File: config.mk
export PLATFORM = asap7
export DESIGN_NAME = stopwatch_bcd
export DESIGN_NICKNAME = d
export VERILOG_FILES = /design/src/rtl/stopwatch_bcd.sv
export SDC_FILE = /design/constraint.sdc
export NUM_CORES = 1
export LEC_CHECK = 0
export BUFFER_PORTS_ARGS = -buffer_cell BUFx2_ASAP7_75t_R
export CAP_MARGIN = 10
export CORE_MARGIN = 0.75
export CORE_UTILIZATION = 52
export CORNER = TC
export CTS_CLUSTER_DIAMETER = 25
export CTS_CLUSTER_SIZE = 12
export DETAILED_ROUTE_END_ITERATION = 16
export PLACE_DENSITY_LB_ADDON = 0.05
export SETUP_SLACK_MARGIN = 10.0
export SYNTH_ARGS = -nofsm -noshare
export SYNTH_HDL_FRONTEND = slang
export SYNTH_SLANG_ARGS = --single-unit
File: constraint.sdc
# times in ps, capacitances in fF
create_clock -name clock -period 565 [get_ports clock]
set_input_delay 0 -clock clock [delete_from_list [all_inputs] [get_ports clock]]
set_output_delay 0 -clock clock [all_outputs]
set_load 2 [all_outputs]
File: src/rtl/stopwatch_bcd.sv
// stopwatch_bcd: self-timed stopwatch core. A prescaler divides the system
// clock down to the tick rate and a single increment event advances a
// cascaded BCD digit chain in one edge. Also provides run/pause, clear,
// lap-hold snapshot, MM:SS.cc digit limits and wrap/saturate overflow.
module stopwatch_bcd #(
    parameter int unsigned CLOCK_HZ  = 50_000_000,
    parameter int unsigned TICK_HZ   = 100,
    parameter int unsigned DIGITS    = 6,
    parameter int unsigned MMSS_MODE = 0,
    parameter int unsigned SATURATE  = 0
) (
    input  logic                  clock,
    input  logic                  nReset,
    input  logic                  run,
    input  logic                  clear,
    input  logic                  lap,
    output logic [4*DIGITS-1:0]   count_bcd,
    output logic [4*DIGITS-1:0]   display_bcd,
    output logic                  lap_held,
    output logic                  tick,
    output logic                  overflow
);

    localparam int unsigned DIV = CLOCK_HZ / TICK_HZ;
    localparam int unsigned PW  = (DIV > 2) ? $clog2(DIV) : 1;
    localparam logic [PW-1:0] PRESCALE_MAX = PW'(DIV - 1);

    // Seconds-tens and minutes-tens only count to 5 in MM:SS.cc mode.
    function automatic logic [3:0] digitLimit(input int idx);
        if (MMSS_MODE != 0 && (idx == 3 || idx == 5)) begin
            return 4'd5;
        end
        return 4'd9;
    endfunction

    logic [PW-1:0]         prescale_q, prescale_d;
    logic [4*DIGITS-1:0]   count_q, count_d;
    logic [4*DIGITS-1:0]   display_q, display_d;
    logic                  lapHeld_q, lapHeld_d;
    logic                  tick_q, tick_d;
    logic                  overflow_q, overflow_d;

    logic                  incEvent;
    logic                  atFull;
    logic                  carry;
    logic [4*DIGITS-1:0]   countInc;

    // Incremented digit chain: a digit steps only when every lower digit sits at its limit.
    always_comb begin
        atFull   = 1'b1;
        carry    = 1'b1;
        countInc = count_q;
        for (int i = 0; i < DIGITS; i++) begin
            if (count_q[4*i +: 4] != digitLimit(i)) begin
                atFull = 1'b0;
            end
            if (carry) begin
                if (count_q[4*i +: 4] == digitLimit(i)) begin
                    countInc[4*i +: 4] = 4'd0;
                end else begin
                    countInc[4*i +: 4] = count_q[4*i +: 4] + 4'd1;
                end
            end
            carry = carry && (count_q[4*i +: 4] == digitLimit(i));
        end
    end

    // Next-state: clear beats increment and lap; saturation suppresses the count step and tick.
    always_comb begin
        incEvent   = run && (prescale_q == PRESCALE_MAX);
        prescale_d = prescale_q;
        count_d    = count_q;
        overflow_d = overflow_q;
        lapHeld_d  = lapHeld_q;
        tick_d     = 1'b0;
        if (clear) begin
            prescale_d = '0;
            count_d    = '0;
            overflow_d = 1'b0;
            lapHeld_d  = 1'b0;
        end else begin
            if (run) begin
                prescale_d = incEvent ? '0 : prescale_q + 1'b1;
            end
            if (incEvent) begin
                if (atFull) begin
                    overflow_d = 1'b1;
                end
                if (!(atFull && SATURATE != 0)) begin
                    count_d = countInc;
                    tick_d  = 1'b1;
                end
            end
            if (lap) begin
                lapHeld_d = !lapHeld_q;
            end
        end
        display_d = (lapHeld_d && lapHeld_q) ? display_q : count_d;
    end

    // State registers with synchronous active-low reset.
    always_ff @(posedge clock) begin
        if (!nReset) begin
            prescale_q <= '0;
            count_q    <= '0;
            display_q  <= '0;
            lapHeld_q  <= 1'b0;
            tick_q     <= 1'b0;
            overflow_q <= 1'b0;
        end else begin
            prescale_q <= prescale_d;
            count_q    <= count_d;
            display_q  <= display_d;
            lapHeld_q  <= lapHeld_d;
            tick_q     <= tick_d;
            overflow_q <= overflow_d;
        end
    end

    assign count_bcd   = count_q;
    assign display_bcd = display_q;
    assign lap_held    = lapHeld_q;
    assign tick        = tick_q;
    assign overflow    = overflow_q;

endmodule
== Word-level counts from Yosys, hierarchy flattened ==
Cells that the tools add are included.
Cells by class
  equality and inequality tests: 13
  reduce and logical (&&, ||, !) cells: 9
  mux-type cells: 23
  add/subtract/negate cells: 7
  bitwise logic cells: 1
Operator list (number)
  24-bit two-way mux: 2
  4-bit two-way mux: 11
  4-bit by 1-bit adder with 4-bit output (second input constant): 6
  4-bit == test (second input constant): 6
  4-bit != test (second input constant): 6
  19-bit by 1-bit adder with 19-bit output (second input constant): 1
  19-bit == test (second input constant): 1
  19-bit two-way mux: 1
  1-bit two-way mux: 9
  1-bit logical AND: 6
  2-bit AND reduction: 1
  2-bit OR reduction: 1
  1-bit zero test: 1
  1-bit inverter: 1
Word-level totals
  input port bits: 5
  logic and storage cells: 59
  output and inout bits: 51
  flip-flop bits (word level): 70

== Logic depth before layout (Yosys ltp) ==
Gate-level depths: netlist of run 1.
  depth after elaboration: 8
  mapped depth: 8
  depth with buffers taken out: 6

== Least setup slack after synthesis of run 1 ==
Ideal clock, no wire load.
  path type: reg2reg
  start point: reg count_q[10], in the netlist count_bcd[10]
  end point: reg overflow_q, in the netlist overflow
  slack: 240.9 ps
  stages on the path, launching flop included: 7
  period minus slack after synthesis: 324.1 ps
  path buffers: 0
  required time: 543.4 ps
  arrival: 302.5 ps
  setup time: 21.6 ps
  cells stage by stage: DFFHQNx1 INVx4 OR5x1 OR5x1 OR5x1 OR3x1 AOI21x1
Between the ends
  longest elaborated chain between the ends: 6
RTL lines
  start, declared: line 37  | logic [4*DIGITS-1:0] count_q, count_d;
  start signal, assigned: line 112  | count_q <= count_d;
  4-bit != test: line 54  | if (count_q[4*i +: 4] != digitLimit(i)) begin
  1-bit two-way mux (4 in a row): line 54
  2-bit AND reduction (no source line)
  end signal, assigned: line 116  | overflow_q <= overflow_d;
  end, declared: line 41  | logic overflow_q, overflow_d;
No other way between the ends.
A chain may end at the register's enable or synchronous reset.

== Final worst setup path of run 1 ==
  start point: reg prescale_q[10]
  end point: reg display_q[20], in the netlist display_bcd[20]
Between the ends
  longest elaborated chain between the ends: 4
RTL lines
  start, declared: line 36  | logic [PW-1:0] prescale_q, prescale_d;
  start signal, assigned: line 111  | prescale_q <= prescale_d;
  19-bit == test: line 70  | incEvent = run && (prescale_q == PRESCALE_MAX);
  1-bit logical AND: line 70
  24-bit two-way mux: line 85  | if (incEvent) begin
  24-bit two-way mux: line 76  | if (clear) begin
  end signal, assigned: line 113  | display_q <= display_d;
  end, declared: line 38  | logic [4*DIGITS-1:0] display_q, display_d;
No other way between the ends.

==> results of run 1 <==
==> where the power goes <==
part           switching [mW]  leakage, nW  internal [mW]
logic                 0.00519         38.4        0.00274
clock network          0.0546         2.05         0.0457
registers            0.000536         15.3          0.146
==> state kept, by name, indices dropped and copies added, names as in the netlist <==
register and flops:
count_bcd 24, display_bcd 24, lap_held 1, overflow 1, prescale_q 19, tick 1
==> metrics by stage <==
stage          std cells  util, %  cell area (um^2)  power [mW]  hold WS, ps
2_1_floorplan        378        -              49.5       0.158         13.2
3_3_place_gp         494     59.7              54.8       0.160         38.2
3_5_place_dp         494     59.7              54.8       0.160         38.5
4_1_cts              522     62.5              57.4       0.255         2.60
5_1_grt              522     62.5              57.4       0.260         2.47
6_report             522     62.5              57.4       0.254         5.64
==> cell type report <==
type / instances / area share [%]
multi-input combinational: 239 / 44.5
sequential: 70 / 35.6
tap: 70 / 3.56
timing repair buffer: 68 / 8.66
clock buffer: 13 / 2.51
inverter: 59 / 4.80
clock inverter: 3 / 0.457
==> worst paths after layout <==
path	start	to	slack [ps]	cells after the start
setup reg to reg	prescale_q[10]	display_bcd[20]	211	6
hold / removal	run	prescale_q[0]	6	5
hold reg to reg	display_bcd[17]	display_bcd[17]	51	1
setup / recovery	prescale_q[10]	display_bcd[20]	211	6
==> logic make-up (layout without fill, tap and decap cells) <==
logic type,after synthesis,after routing,share of synthesized area [%]
AND/OR/NAND/NOR,161,161,31.3
flip-flops,70,70,41.2
buffers and inverters,69,143,7.22
AO/OA/AOI/OAI,60,60,14.4
XOR/XNOR,18,18,5.83
==> worst reg2reg max path, stage by stage (launching register included) <==
cell,delay [ps]
DFFHQNx1,72
AND4x1,37
AND4x1,57
AND3x1,68
AND4x1,50
XNOR2x2,38
AO32x1,31
==> metal layers <==
layer | GRT usage (%) | share of wire, % | vias up
M5 | 3.05 | 2.9 | 0
M7 | 0 | 0 | -
M1 | - | - | 1459
M3 | 18.7 | 47 | 196
M4 | 3.23 | 8.5 | 36
M2 | 22.8 | 42 | 1980
M6 | 0 | 0 | 0
==> cells in the final DEF, fill, tap and decap left out, types with 5 or more instances in the layout <==
master	Yosys	layout
OR2x2	6	6
OR5x1	10	10
AND3x1	20	20
NOR2x1	15	15
OA21x2	13	13
AND4x1	14	14
OR4x2	6	6
AO32x1	9	9
INVx2	7	7
XNOR2x2	13	13
AND2x2	31	31
INVx1	50	50
XOR2x2	5	5
AO21x1	9	9
DFFHQNx1	70	70
AND5x1	7	7
OR4x1	9	9
AOI21x1	5	5
OR3x1	17	17
OA211x2	9	9
BUFx2	8	76
OAI22x1	8	8
NAND2x1	19	19
==> results_dict.tcl, run 1 <==
set metrics [dict create \
    drtPass1Iterations 4 \
    clock-sinks 70 \
    ant_nets 0 \
    cts_max_level 3 \
    ys.warnings.count 1 \
    setup_ws_ps 211 \
    cts_tree "built" \
    io_pins 56 \
    yosysMostFrequentCell "DFFHQNx1" \
    hold_class "in -> reg" \
    ir_worst_vdd_mv 1.71 \
    regArea_um2 20.4 \
    diodes 0 \
    critPathArrivalTime_ps 419 \
    die_h_um 11.3 \
    critPathTopFamily "simple AND/OR/NAND/NOR gates" \
    start_util_pct 53.9 \
    root_buffer "BUFx2" \
    fin_setup_tns_ps 0 \
    dr_wl_m3_um 453 \
    pre_cts_ws_ps 219 \
    max_slew_margin_pct 53.5 \
    tightestPinTransition_ps 149 \
    fin_crit_sh_pct 62.6 \
    critical_path.endpoint_type "register" \
    outcome "finished, final reports clean" \
    path_common_cell "AND4x1" \
    synth_area_per_cell_um2 0.131 \
    synthCells 378 \
    hpwl_um 723 \
    fillers 530 \
    core_um2 91.9 \
    startpoint_type "register" \
    crit_chain "AND4x1 > AND4x1 > AND3x1 > AND4x1 > XNOR2x2 > AO32x1" \
    leakagePower_nw 55.8 \
    clkTransAtPathRegs_ps 39 \
    cp.required_ps 630 \
    critical_path_class "reg -> reg" \
    syn2layout_area_growth_pct 16.0 \
    wl_m4_um 82 \
    critical_path.max_fanout 12 \
    syn-num-nets 383 \
    ys_ff_latch 70 \
    cts_buffer_depth 2 \
    slew_viol_final 0 \
    synthArstFlopShare_pct 0 \
    yosys-top-cells-area "DFFHQNx1, AND2x2, INVx1" \
    grt_pass1_wl_um 1580 \
    gp_congestion 0.580 \
    wl_m2_um 403 \
    layout-drive-gt1-share_pct 40.3 \
    grt_pass1_vias 3454 \
    finalSetupViolations 0 \
    rsz0062_at_grt "false" \
    fmax_mhz 2830 \
    rows 35 \
    vias 3671 \
    via_per_inst 7.03 \
    synth_common_cells "DFFHQNx1, INVx1, AND2x2" \
    yosysTopAreaCellShare_pct 41.2 \
    synth_cell_types 35 \
    drt_iter0_markers 64 \
    cpMaxStageDelayCell "DFFHQNx1" \
    post-cts-setup-buffers 0 \
    cts_hold_buf 12 \
    finClkSkew_ps 8.07 \
    maxCapViolations 0 \
    synth_top_area_cell "DFFHQNx1" \
    die_area_um2 127 \
    min_period_ps 354 \
    cts_made_buffers 9 \
    hold_violations 0 \
    io_buffers 55 \
    synth-seq-area-share_pct 41.2 \
    die_w_um 11.3 \
    wl_per_cell_um 1.85 \
    clk_latency_ps 66 \
    slowest_delay_ps 72 \
    synth_area_um2 49.5 \
    wl_um 967 \
    ctsResizeCount 0 \
    gr-usage-all-layers_pct 9.78 \
    ys.flop_type "DFFHQNx1" \
    multi_input_area_um2 25.5 \
    layout.nets 452 \
    crit_buf_inv 0 \
    drc_errors 0 \
    grt.overflow.total 0 \
    grt_max_degree 44 \
    powerDensity_nw_per_um2 4430 \
]
Note: power is estimated with default switching activity, not from simulation.
==> inputs of run 2 (changes only) <==
- clock period: 565 -> 310 ps (I/O delays scaled with it)
==> results_dict.tcl, run 2 (synthesized netlist as in run 1, its figures left out) <==
set metrics [dict create \
    globalRoute.busiestLayer "M2" \
    finClkSkew_ps 6.84 \
    startpoint_type "register" \
    crit_buf_inv 1 \
    final_area_um2 63.0 \
    violations "setup timing" \
    critical_path_class "reg -> reg" \
    slew_viol_final 0 \
    tightestPinTransition_ps 108 \
    cp.required_ps 361 \
    powerDensity_nw_per_um2 7070 \
    path_common_cell "OR4x1" \
    die_area_um2 127 \
    cts_max_level 3 \
    ant_nets 0 \
    cts_buffer_depth 2 \
    outcome "complete, but fails checks" \
    vias 3947 \
    setup_ws_ps -10.4 \
    critical_path.max_fanout 4 \
    cts_tree "built" \
    fin_setup_tns_ps -16.0 \
    gr-usage-all-layers_pct 10.3 \
    slowest_delay_ps 60 \
    cpMaxStageDelayCell "DFFHQNx1" \
    rows 35 \
    cts_made_buffers 9 \
    diodes 0 \
    pre_cts_ws_ps -3.97 \
    syn2layout_area_growth_pct 27.2 \
    final_common_cell "BUFx2" \
    grt_use_m3_pct 19.4 \
    use_m4_pct 3.49 \
    drc_errors 0 \
    max_slew_margin_pct 66.1 \
    leakagePower_nw 67.9 \
    drt_iter0_markers 66 \
    grt_max_degree 28 \
    grt_pass1_wl_um 1660 \
    root_buffer "BUFx2" \
    hold_class "in -> reg" \
    grt_pass1_vias 3629 \
    drtPass1Iterations 4 \
    grtUsagem2_pct 25.1 \
    hold_violations 0 \
    io_buffers 55 \
    clk_latency_ps 64 \
    critical_path.endpoint_type "register" \
    wl_um 1050 \
    gp_congestion 0.594 \
    core_um2 91.9 \
    layout-drive-gt1-share_pct 48.5 \
    finalSetupViolations 2 \
    via_per_inst 6.86 \
    hpwl_um 777 \
    fmax_mhz 3120 \
    critPathTopFamily "simple AND/OR/NAND/NOR gates" \
    rsz0062_at_grt "true" \
    clock-sinks 70 \
    maxCapViolations 0 \
    io_pins 56 \
    ir_worst_vdd_mv 2.42 \
    fin_crit_sh_pct 103 \
    start_util_pct 53.9 \
    dpl-instance-area_um2 59.1 \
    crit_chain "OR4x1 > OR3x1 > OR5x1 > BUFx3 > OR4x1 > NAND2x1 > AND3x1" \
    layout_common_cells "BUFx2, DFFHQNx1, BUFx3" \
    grt.overflow.total 0 \
    die_h_um 11.3 \
    die_w_um 11.3 \
    clkTransAtPathRegs_ps 37 \
    wl_per_cell_um 1.82 \
    critPathArrivalTime_ps 372 \
    layout.nets 505 \
    min_period_ps 320 \
]
## run 2: changes by cell type in the layout (fill, tap and decap cells not counted), sizes merged
cell	before	now
BUF	81	135
INV	62	61
## run 2: area by class of cell
type                            count  area (um^2)
Sequential cell                    70         20.4
Clock inverter                      2        0.146
Timing Repair Buffer              121         9.84
Multi-Input combinational cell    239         26.4
Fill cell                         508         28.9
Inverter                           59         2.76
Tap cell                           70         2.04
Clock buffer                       14         1.33
## run 2: what timing repair did
item / 4_1_cts / 5_1_grt
endpoints found under the hold margin: 18 / 0
gates cloned: 1 / 0
resized for setup: 6 / 6
setup buffers: 4 / 5
hold buffers: 8 / 0
pin swaps: 15 / 22
setup endpoints to repair: 24 / 32
## run 2: per-stage QoR
stage / cells / hold WS (ps) / power (mW) / utilization [%]
floorplan: 378 / 13.2 / 0.289 / -
global placement: 541 / 38.6 / 0.293 / 64.4
detailed placement: 541 / 39.1 / 0.293 / 64.4
CTS: 570 / 0.894 / 0.447 / 67.7
global route: 575 / 1.25 / 0.455 / 68.6
finish: 575 / 2.02 / 0.445 / 68.6
## run 2: final timing paths
check	start	end	slack [ps]	depth (start not counted)
max	prescale_q[2]	prescale_q[17]	-10	7
min	clear	display_bcd[1]	2	4
max reg2reg	prescale_q[2]	prescale_q[17]	-10	7
min reg2reg	display_bcd[22]	display_bcd[22]	51	1
## run 2: metal layers
metal,vias to the layer above,routed length [um]
M7,-,0
M1,1563,-
M3,224,491
M6,0,0
M5,0,23
M4,33,102
M2,2127,427
## run 2: power breakdown
part / switching [mW] / total (mW) / internal (mW)
Sequential: 0.000719 / 0.266 / 0.266
Clock: 0.0928 / 0.163 / 0.0705
Combinational: 0.00989 / 0.0156 / 0.00569
## run 2: worst min-delay path: cells and delay by family
kind / cells / cell delay (ps)
AND/OR/NAND/NOR: 1 / 32
AO/OA/AOI/OAI: 1 / 29
buffers and inverters: 2 / 24
==> inputs of run 3 (changes only) <==
- ABC_AREA: not set -> 1
- PLACE_DENSITY_LB_ADDON: 0.05 -> 0.08
==> results_dict.tcl, run 3 <==
set metrics [dict create \
    layout.nets 617 \
    wl_m4_um 90 \
    finalSetupViolations 0 \
    min_period_ps 290 \
    final_area_um2 74.5 \
    drt_iter0_markers 80 \
    hpwl_um 927 \
    synth-seq-area-share_pct 31.5 \
    synth_cell_types 35 \
    synth_common_cells "INVx1, NOR2x1, DFFHQNx1" \
    rsz0062_at_grt "false" \
    die_w_um 12.7 \
    synthCells 537 \
    wl_um 1230 \
    final_core_util_pct 60.5 \
    rows 41 \
    ir_worst_vdd_mv 5.78 \
    pre_cts_ws_ps 16.4 \
    worstRegToRegCells 8 \
    wl_m2_um 532 \
    fin_setup_tns_ps 0 \
    finalNonFillerCells 699 \
    drc_errors 0 \
    syn-num-nets 542 \
    leakagePower_nw 70.6 \
    slew_viol_final 0 \
    clk_latency_ps 64 \
    diodes 0 \
    ys.flop_type "DFFHQNx1" \
    synthArstFlopShare_pct 0 \
    critPathArrivalTime_ps 341 \
    critical_path_class "reg -> reg" \
    outcome "finished, final reports clean" \
    setup_ws_ps 20.2 \
    synth_area_per_cell_um2 0.121 \
    worst_hold_slack_ps 7.25 \
    grt.overflow.total 0 \
    die_area_um2 161 \
    synth_top_area_cell "DFFHQNx1" \
    critical_path.endpoint_type "register" \
    gr-usage-all-layers_pct 9.80 \
    dpl-instance-area_um2 70.9 \
    yosysTopAreaCellShare_pct 31.5 \
    maxCapViolations 0 \
    clkTransAtPathRegs_ps 25 \
    gp_congestion 0.549 \
    start_util_pct 52.7 \
    cts_made_buffers 9 \
    grt_pass1_vias 4339 \
    yosys-top-cells-area "DFFHQNx1, NOR2x1, NAND2x1" \
    routed.top_layer "M5" \
    ant_nets 0 \
    tightestPinTransition_ps 145 \
    cts_tree "built" \
    io_buffers 55 \
    via_per_inst 6.47 \
    cts_buffer_depth 2 \
    ys_ff_latch 70 \
    final_common_cell "INVx1" \
    layout-drive-gt1-share_pct 31.6 \
    hold_violations 0 \
    fmax_mhz 3450 \
    cp.required_ps 361 \
    power_mw 0.574 \
    syn2layout_area_growth_pct 14.7 \
    hold_class "in -> reg" \
    startpoint_type "register" \
    die_h_um 12.7 \
    fin_crit_sh_pct 93.5 \
    clock-sinks 70 \
    cts_max_level 3 \
    dr_wl_m3_um 567 \
    ys.warnings.count 1 \
    core_um2 123 \
    io_pins 56 \
    vias 4523 \
    grt_max_degree 35 \
    root_buffer "BUFx4" \
    grt_pass1_wl_um 2030 \
    drtPass1Iterations 3 \
    max_slew_margin_pct 54.5 \
    critical_path.max_fanout 7 \
    synth_area_um2 64.9 \
    yosysMostFrequentCell "INVx1" \
    powerDensity_nw_per_um2 7700 \
    layout_common_cells "INVx1, NOR2x1, DFFHQNx1" \
    holdPathStages 6 \
    finClkSkew_ps 4.10 \
    wl_per_cell_um 1.76 \
    place_inst 674 \
]
==> run 3: where the power goes <==
group | switching [mW] | internal (mW)
logic | 0.0173 | 0.0106
registers | 0.000973 | 0.267
clock network | 0.103 | 0.174
==> run 3: cells by family after synthesis <==
group	count (synthesis)	synth area share (%)
and+or+nand+nor	235	38.0
AOI/OAI and AO/OA	117	19.2
DFF	70	31.5
buffers and inverters	108	9.59
xor gates and xnor gates	7	1.77
==> run 3: worst max-delay path, stage by stage (launching register included) <==
cell and delay [ps]:
DFFHQNx2 77, INVx4 20, NOR2x2 17, NAND2x2 28
NOR3x2 36, NAND2x2 27, NOR3x1 21, XOR2x2 34
AOI21x1 13
==> run 3: final timing paths <==
kind	start	slack [ps]	endpoint
hold reg to reg	display_bcd[9]	66	display_bcd[9]
hold / removal	clear	7	display_bcd[23]
setup reg to reg	count_bcd[10]	20	display_bcd[14]
setup / recovery	count_bcd[10]	20	display_bcd[14]
==> run 3: final cells by class <==
cell class / instances / area, um^2
Sequential cell: 70 / 20.5
Multi-Input combinational cell: 359 / 38.3
Inverter: 91 / 4.30
Clock inverter: 1 / 0.0729
Tap cell: 82 / 2.39
Timing Repair Buffer: 81 / 6.31
Fill cell: 694 / 48.7
Clock buffer: 15 / 2.67
==> run 3: layer usage <==
metal  vias up  global-route usage, %
M1        1836                      -
M2        2459                   23.4
M3         188                   18.2
M4          40                   3.08
M5           0                   3.53
M6           0                      0
M7           -                      0
==> run 3: repair_timing <==
action / 4_1_cts / 5_1_grt
setup buffers: 0 / 3
gates resized for setup: 0 / 3
hold buffers: 6 / 0
setup endpoints to repair: 0 / 19
hold endpoints to repair: 7 / 0
